The PDK used here is IHP SG13G2 with a modified .lib file: the timing, capacitance and power values were changed, while the .lef, .gds and wire RC files are unchanged. All results below are for the modified .lib, and differ from what the original PDK gives.

## config.mk

```make
export PLATFORM = ihp-sg13g2
export DESIGN_NAME = qos_wrr_scheduler
export DESIGN_NICKNAME = d
export VERILOG_FILES = /design/src/rtl/qos_pkg.sv /design/src/rtl/rr_next_eligible.sv /design/src/rtl/qos_wrr_scheduler.sv
export SDC_FILE = /design/constraint.sdc
export NUM_CORES = 1
export LEC_CHECK = 0
export ABC_CLOCK_PERIOD_IN_PS = 1370
export BUFFER_PORTS_ARGS = -buffer_cell sg13g2_buf_4
export CELL_PAD_IN_SITES_DETAIL_PLACEMENT = 1
export CELL_PAD_IN_SITES_GLOBAL_PLACEMENT = 1
export CORE_MARGIN = 22
export CORE_UTILIZATION = 41
export DETAILED_ROUTE_END_ITERATION = 6
export GPL_ROUTABILITY_DRIVEN = 0
export LIB_FILES = /design/modified/sg13g2_stdcell_typ_1p20V_25C.lib
export PLACE_DENSITY = 0.81
export SYNTH_ARGS = -nofsm -noshare
export SYNTH_HDL_FRONTEND = slang
export SYNTH_SLANG_ARGS = --single-unit
```

## constraint.sdc

```tcl
create_clock -name CLK -period 1.37 [get_ports CLK]
set_input_delay 0.274 -clock CLK [delete_from_list [all_inputs] [get_ports CLK]]
set_output_delay 0.274 -clock CLK [all_outputs]
set_load 0.02 [all_outputs]
```

## src/rtl/qos_pkg.sv

```systemverilog
// Shared constants, FSM encodings and helpers for the
// QoS weighted round-robin pop scheduler.
package qos_pkg;

    localparam int NUM_Q = 4;
    localparam int W_W   = 5;
    localparam int ID_W  = 2;

    typedef enum logic [1:0] {
        ST_IDLE  = 2'd0,
        ST_ARB   = 2'd1,
        ST_POP   = 2'd2,
        ST_PAUSE = 2'd3
    } state_e;

    // Extract the weight of one class from the packed weight vector.
    function automatic logic [W_W-1:0] weight_of(
        input logic [NUM_Q*W_W-1:0] w,
        input logic [ID_W-1:0]      idx
    );
        weight_of = w[idx*W_W +: W_W];
    endfunction

endpackage

```

## src/rtl/rr_next_eligible.sv

```systemverilog
// Rotating priority encoder: finds the first eligible class
// after ptr, wrapping around so that ptr itself is tried last.
module rr_next_eligible
    import qos_pkg::*;
(
    input  logic [NUM_Q-1:0] eligible,
    input  logic [ID_W-1:0]  ptr,
    output logic             found,
    output logic [ID_W-1:0]  idx
);

    logic [ID_W-1:0] cand;

    // Scan ptr+1, ptr+2, ptr+3, ptr; the first hit wins.
    always_comb begin
        found = 1'b0;
        idx   = ptr;
        cand  = ptr;
        for (int k = 1; k <= NUM_Q; k++) begin
            cand = ptr + ID_W'(k);
            if (!found && eligible[cand]) begin
                found = 1'b1;
                idx   = cand;
            end
        end
    end

endmodule

```

## src/rtl/qos_wrr_scheduler.sv

```systemverilog
// Weighted round-robin pop scheduler for four QoS class FIFOs.
// Grants up to weight[i] pops per turn, one pop every 2 cycles.
module qos_wrr_scheduler
    import qos_pkg::*;
(
    input  logic                 CLK,
    input  logic                 RESET,
    input  logic                 init,
    input  logic [NUM_Q*W_W-1:0] request,
    input  logic [NUM_Q-1:0]     empty,
    input  logic                 pausa,
    output logic [NUM_Q-1:0]     pop,
    output logic [ID_W-1:0]      pop_id,
    output logic                 pop_valid,
    output logic                 busy
);

    state_e               state_q, state_d;
    logic [NUM_Q*W_W-1:0] weights_q, weights_d;
    logic [W_W-1:0]       credit_q, credit_d;
    logic [ID_W-1:0]      ptr_q, ptr_d;
    logic [NUM_Q-1:0]     pop_q, pop_d;
    logic [ID_W-1:0]      pop_id_q, pop_id_d;
    logic                 pop_valid_q, pop_valid_d;

    logic [NUM_Q-1:0]     eligible;
    logic                 nxt_found;
    logic [ID_W-1:0]      nxt_idx;

    // A class may be granted only if it has data and a nonzero weight.
    always_comb begin
        eligible = '0;
        for (int i = 0; i < NUM_Q; i++) begin
            eligible[i] = ~empty[i]
                & (weight_of(weights_q, ID_W'(i)) != '0);
        end
    end

    rr_next_eligible u_next (
        .eligible (eligible),
        .ptr      (ptr_q),
        .found    (nxt_found),
        .idx      (nxt_idx)
    );

    // Next-state, credit and grant computation.
    always_comb begin
        state_d     = state_q;
        weights_d   = weights_q;
        credit_d    = credit_q;
        ptr_d       = ptr_q;
        pop_d       = '0;
        pop_id_d    = pop_id_q;
        pop_valid_d = |pop_q;
        if (init) begin
            weights_d = request;
            credit_d  = '0;
            ptr_d     = '1;
            state_d   = pausa ? ST_PAUSE : ST_ARB;
        end else begin
            unique case (state_q)
                ST_IDLE: begin
                    if (pausa)
                        state_d = ST_PAUSE;
                    else if (|eligible)
                        state_d = ST_ARB;
                end
                ST_ARB: begin
                    if (pausa) begin
                        state_d = ST_PAUSE;
                    end else if (eligible[ptr_q]
                                 && credit_q != '0) begin
                        credit_d = credit_q - W_W'(1);
                        pop_d    = NUM_Q'(1) << ptr_q;
                        pop_id_d = ptr_q;
                        state_d  = ST_POP;
                    end else if (nxt_found) begin
                        ptr_d    = nxt_idx;
                        credit_d = weight_of(weights_q, nxt_idx)
                                   - W_W'(1);
                        pop_d    = NUM_Q'(1) << nxt_idx;
                        pop_id_d = nxt_idx;
                        state_d  = ST_POP;
                    end else begin
                        state_d = ST_IDLE;
                    end
                end
                ST_POP: begin
                    state_d = ST_ARB;
                end
                ST_PAUSE: begin
                    if (!pausa)
                        state_d = ST_ARB;
                end
            endcase
        end
    end

    // Register FSM state, arbitration context and outputs.
    always_ff @(posedge CLK or negedge RESET) begin
        if (!RESET) begin
            state_q     <= ST_IDLE;
            weights_q   <= {NUM_Q{W_W'(1)}};
            credit_q    <= '0;
            ptr_q       <= '1;
            pop_q       <= '0;
            pop_id_q    <= '0;
            pop_valid_q <= 1'b0;
        end else begin
            state_q     <= state_d;
            weights_q   <= weights_d;
            credit_q    <= credit_d;
            ptr_q       <= ptr_d;
            pop_q       <= pop_d;
            pop_id_q    <= pop_id_d;
            pop_valid_q <= pop_valid_d;
        end
    end

    assign pop       = pop_q;
    assign pop_id    = pop_id_q;
    assign pop_valid = pop_valid_q;
    assign busy      = (state_q != ST_IDLE);

endmodule

```

## ihp-sg13g2_excerpts/config.mk

```make
# Excerpt of ihp-sg13g2/config.mk
# A value set with ?= is a default, which the design's own settings replace.
export DONT_USE_CELLS += \
sg13g2_lgcp_1 \
sg13g2_sighold \
sg13g2_slgcp_1 \
sg13g2_dfrbp_2
export CORE_MARGIN ?= 17.5
export PLACE_DENSITY ?= 0.65
export MIN_ROUTING_LAYER    ?= Metal2
export MAX_ROUTING_LAYER    ?= Metal5
```

## ihp-sg13g2_excerpts/tech.lef

```lef
# Excerpt of ihp-sg13g2/lef/sg13g2_tech.lef
LAYER Metal2
  TYPE ROUTING ;
  DIRECTION VERTICAL ;
  PITCH 0.48 ;
  WIDTH 0.20 ;
END Metal2
LAYER Metal3
  TYPE ROUTING ;
  DIRECTION HORIZONTAL ;
  PITCH 0.42 ;
  WIDTH 0.20 ;
END Metal3
LAYER Metal4
  TYPE ROUTING ;
  DIRECTION VERTICAL ;
  PITCH 0.48 ;
  WIDTH 0.20 ;
END Metal4
LAYER Metal5
  TYPE ROUTING ;
  DIRECTION HORIZONTAL ;
  PITCH 0.42 ;
  WIDTH 0.20 ;
END Metal5
# Excerpt of ihp-sg13g2/lef/sg13g2_stdcell.lef
SITE CoreSite
  CLASS CORE ;
  SIZE 0.48 BY 3.78 ;
END CoreSite
```

## ihp-sg13g2_excerpts/setRC.tcl

```tcl
# Excerpt of ihp-sg13g2/setRC.tcl
# kohm/um and pF/um, for estimates until the routed wires are extracted.
set_layer_rc -layer Metal2 -resistance 2.53519E-03 -capacitance 1.69121E-04
set_layer_rc -layer Metal3 -resistance 1.54329E-03 -capacitance 1.82832E-04
set_layer_rc -layer Metal4 -resistance 6.31424E-04 -capacitance 1.66454E-04
set_layer_rc -layer Metal5 -resistance 6.84051E-04 -capacitance 8.57431E-05
set_wire_rc -signal -resistance 2.07259E-03 -capacitance 1.73072E-04
set_wire_rc -clock -resistance 2.48603E-03 -capacitance 1.44812E-04
```

## ihp-sg13g2_excerpts/modified/cells.lib

```liberty
/* Modified .lib (not the original IHP SG13G2 values) */
/* Excerpt of the modified library that the flow read. It holds, for a selection of cell families,
   the type with the most total area after synthesis (run 1). Some cells of the worst setup path
   after layout (run 1) are included. Some of that path's arcs have their delay table, with only the
   index points near the path's slews and loads. Of an arc's conditions, only those that set its
   delay on the path are kept. Further tables are examples, with their first few index points only.
   Everything else is left out. */
/* /design/modified/sg13g2_stdcell_typ_1p20V_25C.lib (modified) */
library (sg13g2_stdcell_typ_1p20V_25C) {
  delay_model : table_lookup;
  capacitive_load_unit (1,pf);
  leakage_power_unit : "1pW";
  time_unit : "1ns";
  voltage_unit : "1V";
  nom_voltage : 1.2;
  power_lut_template (POWER_7x7ds1) {
    variable_1 : input_transition_time;
    variable_2 : total_output_net_capacitance;
  }
  lu_table_template (TIMING_DELAY_7x7ds1) {
    variable_1 : input_net_transition;
    variable_2 : total_output_net_capacitance;
  }
  power_lut_template (passive_POWER_7x1ds1) {
    variable_1 : input_transition_time;
  }
  cell (sg13g2_a21oi_2) {
    area : 14.5152;
    pin (Y) {
      direction : "output";
      function : "!((A1*A2)+B1)";
      max_capacitance : 0.6;
      timing () {
        related_pin : "A2";
        timing_sense : negative_unate;
        timing_type : combinational;
        cell_fall (TIMING_DELAY_7x7ds1) {
          index_1 ("0.0186, 0.0966, 0.174");
          index_2 ("0.001, 0.0468");
          values ( \
            "0.0399106, 0.135166", \
            "0.0673265, 0.171806", \
            "0.0849039, 0.203428" \
          );
        }
      }
    }
    pin (A1) {
      direction : "input";
      capacitance : 0.00546426;
    }
    pin (A2) {
      direction : "input";
      capacitance : 0.00571546;
    }
    pin (B1) {
      direction : "input";
      capacitance : 0.0053017;
    }
  }
  cell (sg13g2_a221oi_1) {
    area : 14.5152;
    cell_leakage_power : 140.492;
    pin (Y) {
      direction : "output";
      function : "!((A1*A2)+(B1*B2)+C1)";
      max_capacitance : 0.3;
      internal_power () {
        related_pin : "C1";
        rise_power (POWER_7x7ds1) {
          index_1 ("0.0186, 0.0966, 0.174");
          index_2 ("0.001, 0.0234, 0.039");
          values ( \
            "0.00629816, 0.00682622, 0.00682798", \
            "0.00605601, 0.00642234, 0.00648079", \
            "0.00628348, 0.00643071, 0.00638023" \
          );
        }
      }
    }
    pin (A1) {
      direction : "input";
      capacitance : 0.00278856;
    }
    pin (A2) {
      direction : "input";
      capacitance : 0.00282232;
    }
    pin (B1) {
      direction : "input";
      capacitance : 0.00274906;
    }
    pin (B2) {
      direction : "input";
      capacitance : 0.00283935;
    }
    pin (C1) {
      direction : "input";
      capacitance : 0.00268455;
    }
  }
  cell (sg13g2_and2_1) {
    area : 9.072;
    cell_leakage_power : 61.9245;
    pin (X) {
      direction : "output";
      function : "(A*B)";
      max_capacitance : 0.3;
      timing () {
        related_pin : "A";
        timing_sense : positive_unate;
        timing_type : combinational;
        cell_rise (TIMING_DELAY_7x7ds1) {
          index_1 ("0.0186, 0.0966, 0.174");
          index_2 ("0.001, 0.0234, 0.039");
          values ( \
            "0.053701, 0.109416, 0.144816", \
            "0.0797746, 0.136278, 0.171616", \
            "0.0968849, 0.154058, 0.189579" \
          );
        }
      }
    }
    pin (A) {
      direction : "input";
      capacitance : 0.00279682;
    }
    pin (B) {
      direction : "input";
      capacitance : 0.00278973;
    }
  }
  cell (sg13g2_buf_1) {
    area : 7.2576;
    cell_leakage_power : 63.9839;
    pin (X) {
      direction : "output";
      function : "A";
      max_capacitance : 0.3;
    }
    pin (A) {
      direction : "input";
      capacitance : 0.00210495;
    }
  }
  cell (sg13g2_buf_2) {
    area : 9.072;
    pin (X) {
      direction : "output";
      function : "A";
      max_capacitance : 0.6;
      timing () {
        related_pin : "A";
        timing_sense : positive_unate;
        timing_type : combinational;
        cell_rise (TIMING_DELAY_7x7ds1) {
          index_1 ("0.0186, 0.0966, 0.174, 0.3294");
          index_2 ("0.001, 0.0468, 0.078");
          values ( \
            "0.0302769, 0.0681491, 0.0917822", \
            "0.0504945, 0.0889504, 0.112558", \
            "0.0635758, 0.102832, 0.126475", \
            "0.0825077, 0.124047, 0.147306" \
          );
        }
      }
    }
    pin (A) {
      direction : "input";
      capacitance : 0.00243591;
    }
  }
  cell (sg13g2_dfrbpq_1) {
    area : 48.9888;
    cell_leakage_power : 398.202;
    pin (Q) {
      direction : "output";
      function : "IQ";
      max_capacitance : 0.3;
    }
    pin (CLK) {
      direction : "input";
      capacitance : 0.00274198;
      internal_power () {
        rise_power (passive_POWER_7x1ds1) {
          index_1 ("0.0186, 0.0966, 0.174");
          values ( \
            "0.0125934, 0.012153, 0.0121831" \
          );
        }
      }
    }
    pin (D) {
      direction : "input";
      capacitance : 0.00140542;
    }
    pin (RESET_B) {
      direction : "input";
      capacitance : 0.00503579;
    }
    ff (IQ,IQN) {
      clear : "RESET_B'";
      clocked_on : "CLK";
      next_state : "D";
    }
  }
  cell (sg13g2_dfrbpq_2) {
    area : 50.8032;
    pin (Q) {
      direction : "output";
      function : "IQ";
      max_capacitance : 0.6;
      timing () {
        related_pin : "CLK";
        timing_sense : non_unate;
        timing_type : rising_edge;
        cell_fall (TIMING_DELAY_7x7ds1) {
          index_1 ("0.0186, 0.0966");
          index_2 ("0.001, 0.0468");
          values ( \
            "0.131769, 0.181044", \
            "0.161455, 0.210672" \
          );
        }
      }
    }
    pin (CLK) {
      direction : "input";
      capacitance : 0.00275127;
    }
    pin (D) {
      direction : "input";
      capacitance : 0.00140905;
    }
    pin (RESET_B) {
      direction : "input";
      capacitance : 0.00507941;
    }
    ff (IQ,IQN) {
      clear : "RESET_B'";
      clocked_on : "CLK";
      next_state : "D";
    }
  }
  cell (sg13g2_inv_1) {
    area : 5.4432;
    cell_leakage_power : 56.0728;
    pin (Y) {
      direction : "output";
      function : "!(A)";
      max_capacitance : 0.3;
      timing () {
        related_pin : "A";
        timing_sense : negative_unate;
        timing_type : combinational;
        cell_rise (TIMING_DELAY_7x7ds1) {
          index_1 ("0.0186, 0.0966");
          index_2 ("0.001, 0.0234, 0.039");
          values ( \
            "0.0143953, 0.0594278, 0.0896959", \
            "0.0278834, 0.0891653, 0.120639" \
          );
        }
      }
    }
    pin (A) {
      direction : "input";
      capacitance : 0.00278143;
    }
  }
  cell (sg13g2_mux2_1) {
    area : 18.144;
    cell_leakage_power : 206.925;
    pin (X) {
      direction : "output";
      function : "(!S*A0)+(S*A1)";
      max_capacitance : 0.3;
      timing () {
        related_pin : "S";
        timing_sense : negative_unate;
        timing_type : combinational;
        when : "(A0 * !A1)";
        cell_fall (TIMING_DELAY_7x7ds1) {
          index_1 ("0.0186, 0.0966");
          index_2 ("0.001, 0.0234");
          values ( \
            "0.0762339, 0.112576", \
            "0.0945956, 0.130898" \
          );
        }
      }
      internal_power () {
        related_pin : "S";
        rise_power (POWER_7x7ds1) {
          index_1 ("0.0186, 0.0966");
          index_2 ("0.001, 0.0234, 0.039");
          values ( \
            "0.00962138, 0.0100248, 0.010054", \
            "0.00952456, 0.00990753, 0.00996944" \
          );
        }
      }
    }
    pin (A0) {
      direction : "input";
      capacitance : 0.00311422;
    }
    pin (A1) {
      direction : "input";
      capacitance : 0.00323076;
    }
    pin (S) {
      direction : "input";
      capacitance : 0.00565635;
    }
  }
  cell (sg13g2_nand2_1) {
    area : 7.2576;
    cell_leakage_power : 41.4353;
    pin (Y) {
      direction : "output";
      function : "!(A*B)";
      max_capacitance : 0.3;
    }
    pin (A) {
      direction : "input";
      capacitance : 0.00265506;
    }
    pin (B) {
      direction : "input";
      capacitance : 0.00273987;
    }
  }
  cell (sg13g2_nand3_1) {
    area : 9.072;
    pin (Y) {
      direction : "output";
      function : "!(A*B*C)";
      max_capacitance : 0.3;
      timing () {
        related_pin : "B";
        timing_sense : negative_unate;
        timing_type : combinational;
        cell_fall (TIMING_DELAY_7x7ds1) {
          index_1 ("0.0186, 0.0966");
          index_2 ("0.001, 0.0234");
          values ( \
            "0.0330552, 0.116959", \
            "0.0491666, 0.1383" \
          );
        }
      }
    }
    pin (A) {
      direction : "input";
      capacitance : 0.00264939;
    }
    pin (B) {
      direction : "input";
      capacitance : 0.00276873;
    }
    pin (C) {
      direction : "input";
      capacitance : 0.00274084;
    }
  }
  cell (sg13g2_nor2_1) {
    area : 7.2576;
    cell_leakage_power : 41.4618;
    pin (Y) {
      direction : "output";
      function : "!(A+B)";
      max_capacitance : 0.3;
    }
    pin (A) {
      direction : "input";
      capacitance : 0.00325353;
    }
    pin (B) {
      direction : "input";
      capacitance : 0.00312339;
    }
  }
  cell (sg13g2_nor4_2) {
    area : 21.7728;
    pin (Y) {
      direction : "output";
      function : "!(A+B+C+D)";
      max_capacitance : 0.6;
      timing () {
        related_pin : "A";
        timing_sense : negative_unate;
        timing_type : combinational;
        cell_rise (TIMING_DELAY_7x7ds1) {
          index_1 ("0.0186, 0.0966");
          index_2 ("0.001, 0.0468");
          values ( \
            "0.0856271, 0.297308", \
            "0.105228, 0.317332" \
          );
        }
      }
    }
    pin (A) {
      direction : "input";
      capacitance : 0.006162;
    }
    pin (B) {
      direction : "input";
      capacitance : 0.00611736;
    }
    pin (C) {
      direction : "input";
      capacitance : 0.0060691;
    }
    pin (D) {
      direction : "input";
      capacitance : 0.00592135;
    }
  }
  cell (sg13g2_o21ai_1) {
    area : 9.072;
    cell_leakage_power : 124.107;
    pin (Y) {
      direction : "output";
      function : "!((A1+A2)*B1)";
      max_capacitance : 0.3;
      timing () {
        related_pin : "A2";
        timing_sense : negative_unate;
        timing_type : combinational;
        cell_rise (TIMING_DELAY_7x7ds1) {
          index_1 ("0.0186, 0.0966");
          index_2 ("0.001, 0.0234");
          values ( \
            "0.0573141, 0.212037", \
            "0.0861395, 0.246952" \
          );
        }
      }
    }
    pin (A1) {
      direction : "input";
      capacitance : 0.00428187;
    }
    pin (A2) {
      direction : "input";
      capacitance : 0.00424256;
    }
    pin (B1) {
      direction : "input";
      capacitance : 0.00407623;
    }
  }
  cell (sg13g2_or2_1) {
    area : 9.072;
    cell_leakage_power : 75.8307;
    pin (X) {
      direction : "output";
      function : "(A+B)";
      max_capacitance : 0.3;
      timing () {
        related_pin : "B";
        timing_sense : positive_unate;
        timing_type : combinational;
        cell_fall (TIMING_DELAY_7x7ds1) {
          index_1 ("0.0186, 0.0966");
          index_2 ("0.001, 0.0234");
          values ( \
            "0.0464488, 0.0814293", \
            "0.0637076, 0.0991553" \
          );
        }
      }
    }
    pin (A) {
      direction : "input";
      capacitance : 0.00311063;
    }
    pin (B) {
      direction : "input";
      capacitance : 0.00289437;
    }
  }
  cell (sg13g2_xnor2_1) {
    area : 14.5152;
    cell_leakage_power : 124.651;
    pin (Y) {
      direction : "output";
      function : "!(A^B)";
      max_capacitance : 0.3;
      timing () {
        related_pin : "B";
        timing_sense : positive_unate;
        timing_type : combinational;
        when : "A";
        cell_fall (TIMING_DELAY_7x7ds1) {
          index_1 ("0.0186, 0.0966");
          index_2 ("0.001, 0.0234");
          values ( \
            "0.0589907, 0.133816", \
            "0.0852456, 0.162049" \
          );
        }
      }
    }
    pin (A) {
      direction : "input";
      capacitance : 0.00494718;
    }
    pin (B) {
      direction : "input";
      capacitance : 0.00447771;
    }
  }
}
```

(results with the modified .lib)
# == The excerpt's cells in the synthesized netlist (run 1) ==
# synth_cell_usage
cell_type,count,area_um2
dfrbpq_1,36,1763.6
mux2_1,30,544.3
a221oi_1,8,116.1
nor2_1,16,116.1
o21ai_1,10,90.7
nand2_1,9,65.3
nor4_2,3,65.3
inv_1,11,59.9
and2_1,5,45.4
or2_1,5,45.4
buf_1,5,36.3
a21oi_2,2,29.0
xnor2_1,2,29.0
buf_2,2,18.1
nand3_1,1,9.1
other types (17),47,502.4
all cells,192,3536.0

# == Slew, load and delay along the final worst setup path (run 1) ==
# With extracted wires. A load is pins plus wire; the timer also models wire resistance, so a delay can differ from the table's value at that load.
# layout_launch
path_kind,reg-to-reg
launch_clk_at_ns,0.1097
# layout_path_arcs
cell_type,arc,edge_in_out,wire_delay_in_ns,in_slew_ns,fanout,load_pF,arc_delay_ns,t_out_ns
dfrbpq_2,CLK->Q,rise->fall,0.0000,0.0204,2,0.0143,0.1467,0.2563
nor4_2,A->Y,fall->rise,0.0003,0.0276,1,0.0091,0.1252,0.3818
buf_2,A->X,rise->rise,0.0001,0.1038,2,0.0141,0.0626,0.4446
buf_2,A->X,rise->rise,0.0002,0.0227,2,0.0102,0.0389,0.4838
a21oi_2,A2->Y,rise->fall,0.0000,0.0172,2,0.0089,0.0557,0.5396
or2_1,B->X,fall->fall,0.0001,0.0543,2,0.0072,0.0640,0.6037
a221oi_1,A1->Y,fall->rise,0.0001,0.0211,1,0.0043,0.1346,0.7383
buf_2,A->X,rise->rise,0.0000,0.1193,8,0.0475,0.0932,0.8316
mux2_1,S->X,rise->fall,0.0004,0.0562,1,0.0043,0.0904,0.9223
a221oi_1,A2->Y,fall->rise,0.0000,0.0212,1,0.0068,0.1682,1.0905
buf_1,A->X,rise->rise,0.0001,0.1473,2,0.0116,0.0692,1.1598
buf_2,A->X,rise->rise,0.0002,0.0316,3,0.0162,0.0462,1.2062
nand3_1,B->Y,rise->fall,0.0002,0.0234,2,0.0114,0.0731,1.2796
xnor2_1,B->Y,fall->fall,0.0002,0.0705,1,0.0052,0.0909,1.3706
o21ai_1,A2->Y,fall->rise,0.0000,0.0419,1,0.0030,0.0802,1.4508
# layout_path_end
arrival_ns,1.4508
required_time_ns,1.3780
path_slack_ns,-0.0728

(results with the modified .lib)
==> flow_summary.toml, run 1 <==
[grt]
grt_start_max_net_pins = 9
antenna_found_initial = 0
grt-ovfl-total = 0
grt_pass1_wl_um = 11900
gr-usage-all-layers_pct = 5.674
grt_pass1_vias = 1837

[timing]
fin_ws_ns = -0.07282
finalHoldViolCount = 0
fmax_mhz = 693.1
fin_skew_ns = 0.006014
fin_crit_sh_pct = 105.3
drv_fanout = 0
maxSlewViolCount = 0
tns_ns = -0.1904
slew_headroom_pct = 90.95
whs_ns = 0.2206
fin_crit_ns = 1.443
setup_viol = 3
rsz0062_at_grt = "true"
tightest_slew_ns = 0.2270

[synth]
synth_nets = 220
synth_flop_cell = "dfrbpq_1"
synth_area_um2 = 3536
ys_top_cells_by_area = "dfrbpq_1 50%, mux2_1 15%, a221oi_1 3.3%"
ys_seq_elements = 36
yosysSeqAreaShare_pct = 49.87
synth_cell_type_count = 32
syn_inst = 192
syn_avg_cell_area_um2 = 18.42
yosysTopAreaCell = "dfrbpq_1"
synth_top_area_share_pct = 49.87
yosysWarnings = 1

[outcome]
status = "finished with violations"
violations = "setup timing"

[place]
place_inst = 264
dp_hpwl_um = 5865
io_buffers = 35
place_area_um2 = 4307

[die]
die_w_um = 136.9
core-area_um2 = 8404
die_area_um2 = 18730
ios = 36
die_h_um = 136.9
nWellTaps = 0
initial_core_util_pct = 42.08
rows = 24

[worst_setup_path]
crit_arrival_ns = 1.45
rrSetupSlack_ns = -0.07
rr_worst_depth = 14
startpoint_type = "flip-flop"
worst_setup_path_end_kind = "flip-flop"
crit_path_cell_trace = "nor4_2, buf_2, buf_2, a21oi_2, or2_1, a221oi_1, buf_2, mux2_1, a221oi_1, buf_1, buf_2, nand3_1, xnor2_1, o21ai_1"
critPathSlowestCell = "a221oi_1"
path_class = "reg -> reg"
cp_max_fo = 8
critPathMaxStageDelay_ns = 0.17
cpMostUsedCell = "buf_2"
critPathRequiredTime_ns = 1.38

[clocking]
cts_sinks = 36
htree_levels = 3
cts_buffer_depth = 2
path_clk_slew_ns = 0.02
cts_inserted_buffers = 9
cts_tree = "done"
clockRootBuffer = "buf_4"
clock_latency_ns = 0.11

[routing]
drc = 0
via_per_inst = 5.900
drt_wl_total_um = 7536
wl_per_cell_um = 26.08
dr.pass1.iters = 4
routed-wl-metal3_um = 3078
ant_nets = 0
wl_metal2_um = 4335
num_vias = 1705
wl_metal4_um = 122
top_layer_used = "Metal4"
drt_iter0_drc = 97

[power_and_ir_drop]
peakVddDrop_mv = 6.180
powerDensity_nw_per_um2 = 705.7
leakage_nw = 144.5

[finish]
layout-drive-gt1-share_pct = 21.80
nFillCells = 570
instances_no_fill = 289
areaGrowthSynthToFinish_pct = 29.50
ff_latch_area_um2 = 1765
postLayoutCoreUtil_pct = 54.49
n_antenna_cell = 0
finalInstanceArea_um2 = 4580
multi_input_area_um2 = 1649
nNetsFinal = 315

[worst_hold_path]
hold_path_depth = 1
hp-class = "reg -> reg"

[job]
cap_violations = 0
==> flip-flops by register name (all words and copies together) (netlist names) <==
signal and flops:
ptr_q 2, credit_q 5, state_q 2, pop 4, pop_valid 1, pop_id 2, weights_q 20
==> placed cells by master (no fill, tap or decap), drive strengths merged <==
master | Yosys | routed
or3 | 1 | 1
a22oi | 6 | 6
nand4 | 1 | 1
a221oi | 8 | 8
nand2 | 9 | 9
nand3 | 1 | 1
a21o | 5 | 5
o21ai | 10 | 10
nor4 | 7 | 7
mux2 | 30 | 30
nand2b | 4 | 4
and2 | 5 | 5
dfrbpq | 36 | 36
nand3b | 1 | 1
buf | 8 | 101
xor2 | 1 | 1
inv | 11 | 15
nor3 | 3 | 3
or4 | 1 | 1
nor2 | 17 | 17
nor2b | 4 | 4
a21oi | 14 | 14
and3 | 2 | 2
or2 | 5 | 5
xnor2 | 2 | 2
==> critical path, delay by kind of cell, from the launching register on <==
kind            cells  cell delay (ns)
compound gates      4             0.44
flops               1             0.15
xor+xnor            1             0.09
simple gates        3             0.26
mux                 1             0.09
buf+inv             5             0.31
==> layout make-up <==
type / instances / area share (%)
clock buffers: 9 / 2.853
clock inverters: 4 / 0.4754
inverters: 11 / 1.307
repair buffers: 92 / 20.80
flip-flops and latches: 36 / 38.55
multi-input cells: 137 / 36.01
==> what timing repair did <==
action / 4_1_cts / 5_1_grt
gates resized for setup: 7 / 2
pin swaps: 11 / 5
setup endpoints to repair: 3 / 4
hold buffers: 0 / 0
setup buffers: 6 / 7
==> cells in the mapped netlist, types with 5 or more instances <==
cell type	count
nand2_1	9
buf_1	5
a22oi_1	6
or2_1	5
a21oi_1	12
dfrbpq_1	36
and2_1	5
nor2_1	16
mux2_1	30
o21ai_1	10
inv_1	11
a221oi_1	8
==> stage by stage <==
step | total power, W | setup WS (ns)
after floorplan | 0.002207 | -0.04403
after global placement | 0.002490 | -0.03604
after detailed placement | 0.002508 | -0.07933
after CTS | 0.003206 | -0.004619
after global routing | 0.003363 | -0.1675
final | 0.003232 | -0.07282
==> cells by family after synthesis <==
kind of cell / count (synthesis) / synth area share (%)
XOR/XNOR: 3 / 1.231
multiplexers: 30 / 15.39
buffers and inverters: 19 / 3.643
AO/OA/AOI/OAI: 43 / 13.44
flip-flops: 36 / 49.87
AND/OR/NAND/NOR: 61 / 16.42
==> routing by layer <==
metal	vias to the layer above	track usage (%)
Metal5	-	0
Metal1	914	-
Metal2	769	15.31
Metal3	22	8.284
Metal4	0	0
==> power by group <==
part	switching (W)	internal [W]	total, W
registers	0.0000535	0.00176	0.00181
logic	0.000297	0.000474	0.000771
clock network	0.000252	0.000394	0.000646
total	0.000602	0.00263	0.00323
==> final timing paths <==
kind                         startpoint       endpoint
max                        weights_q[6]    credit_q[3]
min                           pop_id[0]      pop_id[0]
max reg2reg                weights_q[6]    credit_q[3]
min reg2reg                   pop_id[0]      pop_id[0]
max in group asynchronous         RESET  weights_q[16]
min in group asynchronous         RESET       ptr_q[1]
No activity file was read; power rests on OpenSTA's default activity.
==> inputs of run 2 (changes only) <==
--- a/config.mk
+++ b/config.mk
@@ -13,7 +13,9 @@
 export CORE_UTILIZATION = 41
 export DETAILED_ROUTE_END_ITERATION = 6
 export GPL_ROUTABILITY_DRIVEN = 0
+export GPL_TIMING_DRIVEN = 0
 export LIB_FILES = /design/modified/sg13g2_stdcell_typ_1p20V_25C.lib
+export MAX_ROUTING_LAYER = Metal4
 export PLACE_DENSITY = 0.81
 export SYNTH_ARGS = -nofsm -noshare
 export SYNTH_HDL_FRONTEND = slang
(results with the modified .lib)
==> run 2 against run 1 <==
Non-clock buffer count shrank 7. The flow still finishes with violations (setup timing). Count of clock-buffer cells in the layout unchanged. Highest routed layer unchanged. Sequential power hardly changed. Via count increased by 7.9%. First-iteration DRC count decreased by 4.1%. Worst hold slack barely moved. Register-to-register slack worse by 0.07 ns.
==> flow_summary.toml, run 2 (synthesis results as in run 1) <==
[worst_setup_path]
crit_arrival_ns = 1.53
critPathSlowestCell = "a221oi_1"
rrSetupSlack_ns = -0.14
worst_setup_path_end_kind = "flip-flop"
startpoint_type = "flip-flop"
critPathMaxStageDelay_ns = 0.19
critPathRequiredTime_ns = 1.39
path_class = "reg -> reg"
cp_max_fo = 4
crit_path_cell_trace = "nor4_2, a21o_2, a21o_1, a221oi_1, buf_4, buf_8, mux2_1, a221oi_1, buf_2, buf_8, nand3_1, a21oi_1, a21o_1"
reg2reg_to = "credit_q[2]"
rr_startpoint = "weights_q[14]"
rr_worst_depth = 13

[routing]
ant_nets = 0
drt_wl_total_um = 8602
drt_iter0_drc = 93
routed-wl-metal3_um = 3473
wl_per_cell_um = 30.50
dr.pass1.iters = 4
num_vias = 1839
drc = 0
via_per_inst = 6.521
wl_metal4_um = 477
wl_metal2_um = 4652

[clocking]
cts_buffer_depth = 2
htree_levels = 3
cts_tree = "done"
clock_latency_ns = 0.11
cts_sinks = 36
hold_buffers = 0
path_clk_slew_ns = 0.02
cts_inserted_buffers = 9
clockRootBuffer = "buf_4"

[timing]
slew_headroom_pct = 90.71
finalHoldViolCount = 0
fin_crit_ns = 1.513
fin_ws_ns = -0.1428
whs_ns = 0.2202
setup_viol = 4
fin_skew_ns = 0.004528
maxSlewViolCount = 0
fin_crit_sh_pct = 110.4
fmax_mhz = 661.0
rsz0062_at_grt = "true"
tightest_slew_ns = 0.2328
drv_fanout = 0

[die]
die_w_um = 136.9
die_h_um = 136.9
rows = 24
die_area_um2 = 18730
initial_core_util_pct = 42.08
nWellTaps = 0
ios = 36
core-area_um2 = 8404

[outcome]
violations = "setup timing"
status = "finished with violations"

[grt]
grt_pass1_wl_um = 12440
grt_start_max_net_pins = 9
antenna_found_initial = 0
gr-usage-all-layers_pct = 8.367
grt-ovfl-total = 0
grt_pass1_vias = 1912

[worst_hold_path]
hold_end = "pop_id[0]"
hold_path_depth = 1
hold_start = "pop_id[0]"
hp-class = "reg -> reg"

[finish]
layout-drive-gt1-share_pct = 26.95
n_antenna_cell = 0
final_common_cell = "buf_4"
nNetsFinal = 308
areaGrowthSynthToFinish_pct = 31.61
nFillCells = 566
largest_reg_flops = 20
layout_common_cells = "46 x buf_4, 36 x buf_1, 32 x dfrbpq_1"
instances_no_fill = 282
top_register = "weights_q"

[place]
place_inst = 240
io_buffers = 35
dp_hpwl_um = 5909

[power_and_ir_drop]
powerDensity_nw_per_um2 = 706.8
peakVddDrop_mv = 7.202
leakage_nw = 143.9

[job]
cap_violations = 0
## run 2: cell types whose count changed in the layout (fill, tap and decap cells not counted)
cell / delta
dfrbpq_1: -3
nor4_1: -2
dfrbpq_2: +3
buf_8: +2
buf_4: +2
nor4_2: +2
inv_1: -1
inv_2: +1
a21oi_1: -2
buf_1: -12
a21oi_2: +2
buf_16: +1
## run 2: worst max-delay path by stage
stage	cells past startpoint	to	slack, ns	start
6_report	13	credit_q[2]	-0.14	weights_q[14]
5_1_grt	14	credit_q[2]	-0.18	weights_q[8]
4_1_cts	14	credit_q[4]	-0.02	weights_q[6]
3_5_place_dp	12	credit_q[2]	-0.34	weights_q[7]
3_3_place_gp	9	credit_q[2]	-0.25	empty[0]
2_1_floorplan	9	credit_q[2]	-0.04	empty[2]
## run 2: critical path, delay by kind of cell (launching register included)
family	cells	cell delay, ns
AO/OA/AOI/OAI	6	0.81
AND/OR/NAND/NOR	2	0.11
buffers and inverters	4	0.24
flip-flops	1	0.18
multiplexers	1	0.08
## run 2: final cells by class
type / instances / area [µm²] / area share, %
Buffer: 8 / 83.46 / 1.793
Timing Repair Buffer: 77 / 903.6 / 19.42
Multi-Input combinational cell: 137 / 1682 / 36.14
Sequential cell: 36 / 1771 / 38.05
Clock buffer: 9 / 130.6 / 2.807
Clock inverter: 4 / 21.77 / 0.4678
Inverter: 11 / 61.69 / 1.326
## run 2: stage by stage
step / util (%) / TNS [ns] / power, W / setup WS, ns / area [µm²]
after floorplan: - / -0.04403 / 0.002207 / -0.04403 / 3536
after global placement: 48.12 / -0.8091 / 0.002414 / -0.2498 / 4044
after detailed placement: 49.24 / -1.244 / 0.002447 / -0.3437 / 4139
after CTS: 54.08 / -0.03791 / 0.003217 / -0.02117 / 4545
after global routing: 55.38 / -0.5672 / 0.003397 / -0.1782 / 4654
final: 55.38 / -0.3888 / 0.003289 / -0.1428 / 4654
## run 2: routing by layer
metal	part of all wire (%)	vias to the layer above	track usage, %
Metal1	-	898	-
Metal2	54	876	15.86
Metal3	40	65	8.764
Metal4	5.5	0	0.3453
Metal5	0	-	-
## run 2: what timing repair did
action,in CTS,in global routing
setup buffers,21,8
gates cloned,0,0
endpoints found under the setup margin,5,5
pin swaps,15,8
gates resized for setup,12,9
## run 2: where the power goes
part	internal [W]	switching [W]
Combinational	0.000514	0.000307
Clock	0.000394	0.000243
Sequential	0.00176	0.0000652
Total	0.00267	0.000616
==> inputs of run 3 (changes only) <==
--- a/config.mk
+++ b/config.mk
@@ -9,13 +9,12 @@
 export BUFFER_PORTS_ARGS = -buffer_cell sg13g2_buf_4
 export CELL_PAD_IN_SITES_DETAIL_PLACEMENT = 1
 export CELL_PAD_IN_SITES_GLOBAL_PLACEMENT = 1
-export CORE_MARGIN = 22
+export CORE_MARGIN = 24
 export CORE_UTILIZATION = 41
 export DETAILED_ROUTE_END_ITERATION = 6
 export GPL_ROUTABILITY_DRIVEN = 0
 export GPL_TIMING_DRIVEN = 0
 export LIB_FILES = /design/modified/sg13g2_stdcell_typ_1p20V_25C.lib
-export MAX_ROUTING_LAYER = Metal4
 export PLACE_DENSITY = 0.81
 export SYNTH_ARGS = -nofsm -noshare
 export SYNTH_HDL_FRONTEND = slang
(results with the modified .lib)
==> run 3 against run 2 <==
The run still ends with setup timing unresolved. Fmax grew 2.0%. Sequential power is essentially flat. Critical endpoint is now credit_q[3]. Clock skew shrank 0.0013 ns. Sequential share of layout area is essentially flat.
==> flow_summary.toml, run 3 (synthesis results as in run 1) <==
[die]
nWellTaps = 0
rows = 23
ios = 36
die_h_um = 140.9
die_area_um2 = 19840
die_w_um = 140.9
initial_core_util_pct = 43.91
core-area_um2 = 8054

[grt]
grt_util_metal4_pct = 0.2104
grt-ovfl-total = 0
grt_use_metal3_pct = 8.969
grt_pass1_wl_um = 12560
grt_pass1_vias = 1871
grt_start_max_net_pins = 9
grtUsagemetal2_pct = 14.87
top_usage_layer = "Metal2"
antenna_found_initial = 0
gr-usage-all-layers_pct = 5.835

[outcome]
violations = "setup timing"
status = "finished with violations"

[timing]
maxSlewViolCount = 0
drv_fanout = 0
rsz0062_at_grt = "true"
fmax_mhz = 674.5
fin_crit_ns = 1.482
tns_ns = -0.3135
tightest_slew_ns = 0.2789
fin_skew_ns = 0.003182
fin_crit_sh_pct = 108.2
fin_ws_ns = -0.1125
slew_headroom_pct = 88.88
setup_viol = 4
finalHoldViolCount = 0

[power_and_ir_drop]
p_int_w = 0.002667
peakVddDrop_mv = 4.079
p_comb_share_pct = 24.8
clkPwrFrac_pct = 19.5
leakage_nw = 130.7
p_seq_share_pct = 55.8
netSwitchingPower_w = 0.0006226
p_sw_share_pct = 18.93
powerDensity_nw_per_um2 = 702.7

[routing]
dr.pass1.iters = 4
via_per_inst = 6.467
drc = 0
ant_nets = 0
wl_per_cell_um = 30.67
drt_wl_total_um = 8802
drt_iter0_drc = 103
num_vias = 1856

[clocking]
clock_latency_ns = 0.11
cts_buffer_depth = 2
hold_buffers = 0
cts_tree = "done"
path_clk_slew_ns = 0.02
htree_levels = 3
cts_inserted_buffers = 9
cts_sinks = 36
clockRootBuffer = "buf_4"

[finish]
ff_latch_area_um2 = 1782
largest_reg_flops = 20
areaGrowthSynthToFinish_pct = 32.38
nFillCells = 535
layout_common_cells = "45 x buf_4, 43 x buf_1, 30 x mux2_1"
final_common_cell = "buf_4"
multi_input_area_um2 = 1686
n_antenna_cell = 0
nNetsFinal = 313
top_register = "weights_q"
layout-drive-gt1-share_pct = 28.57
postLayoutCoreUtil_pct = 58.12

[worst_hold_path]
hold_end = "pop_id[0]"
hp-class = "reg -> reg"
hold_start = "pop_id[0]"
hold_path_depth = 1

[worst_setup_path]
critPathRequiredTime_ns = 1.38
critPathSlowestCell = "a221oi_1"
worst_setup_path_end_kind = "flip-flop"
crit_path_cell_trace = "nor4_2, buf_2, a21oi_2, buf_1, buf_1, a221oi_1, or3_1, nor2_2, buf_1, a221oi_1, buf_1, buf_2, nand3_1, xnor2_1, o21ai_1"
rr_worst_depth = 15
path_class = "reg -> reg"
critPathMaxStageDelay_ns = 0.17
crit_family = "compound AO/OA/AOI/OAI gates"
cp_num_buf_inv = 6
cp_max_fo = 8
crit_arrival_ns = 1.49
rrSetupSlack_ns = -0.11
startpoint_type = "flip-flop"
cpMostUsedCell = "buf_1"
reg2reg_to = "credit_q[3]"
rr_startpoint = "weights_q[8]"

[place]
dp_hpwl_um = 6035
io_buffers = 35

[job]
cap_violations = 0
run 3: changes by cell type in the layout (fill, tap and decap cells not counted), moves of 2 or more:
cell      change
buf_1         +7
a21oi_2       +2
dfrbpq_1      -6
dfrbpq_2      +6
a21oi_1       -2
run 3: worst reg2reg max path, stage delays in order (launching register included):
cell and delay (ns):
dfrbpq_2 0.15, nor4_2 0.11, buf_2 0.06, a21oi_2 0.07
buf_1 0.05, buf_1 0.03, a221oi_1 0.17, or3_1 0.08
nor2_2 0.03, buf_1 0.09, a221oi_1 0.16, buf_1 0.06
buf_2 0.05, nand3_1 0.08, xnor2_1 0.10, o21ai_1 0.08
run 3: worst max-delay path by stage:
stage / from / end / slack, ns / cells after the start
floorplan: empty[2] / credit_q[2] / -0.04 / 9
global placement: empty[0] / credit_q[2] / -0.26 / 9
detailed placement: empty[0] / credit_q[2] / -0.27 / 10
CTS: weights_q[17] / credit_q[2] / 0.001 / 15
global route: ptr_q[1] / credit_q[3] / -0.17 / 14
finish: weights_q[8] / credit_q[3] / -0.11 / 15
run 3: per-layer routing:
layer	up-vias	part of all wire (%)	routed length [µm]
Metal1	911	-	-
Metal2	860	51	4533
Metal3	83	42	3668
Metal4	2	6.7	587
Metal5	-	0.14	12
run 3: power groups by stage:
stage	clock (W)	sequential [W]	combinational [W]
floorplan	0	0.00183	0.000378
global placement	0	0.00183	0.000586
detailed placement	0	0.00183	0.000616
CTS	0.000646	0.00183	0.000717
global route	0.000697	0.00185	0.000866
finish	0.000640	0.00183	0.000815
run 3: timing repair:
action                                  in CTS  in global routing
setup buffers                               19                 18
gates resized for setup                     16                 12
pin swaps                                    9                 18
endpoints found under the setup margin       6                  5
run 3: cell type report:
type,instances,area share (%)
plain buffers,8,1.783
clock buffers,9,2.791
clock inverters,4,0.4651
inverters,11,1.318
multi-input cells,137,36.01
flip-flops and latches,36,38.06
repair buffers,82,19.57
run 3: stage by stage:
stage	total power, W	hold slack (ns)	instance area, µm²	cells	setup slack (ns)
2_1_floorplan	0.002207	0.2128	3536	192	-0.04403
5_1_grt	0.003408	0.2326	4681	287	-0.1717
4_1_cts	0.003196	0.2231	4492	271	0.001490
3_5_place_dp	0.002448	0.2187	4131	239	-0.2718
3_3_place_gp	0.002415	0.2181	4044	227	-0.2584
6_report	0.003290	0.2239	4681	287	-0.1125
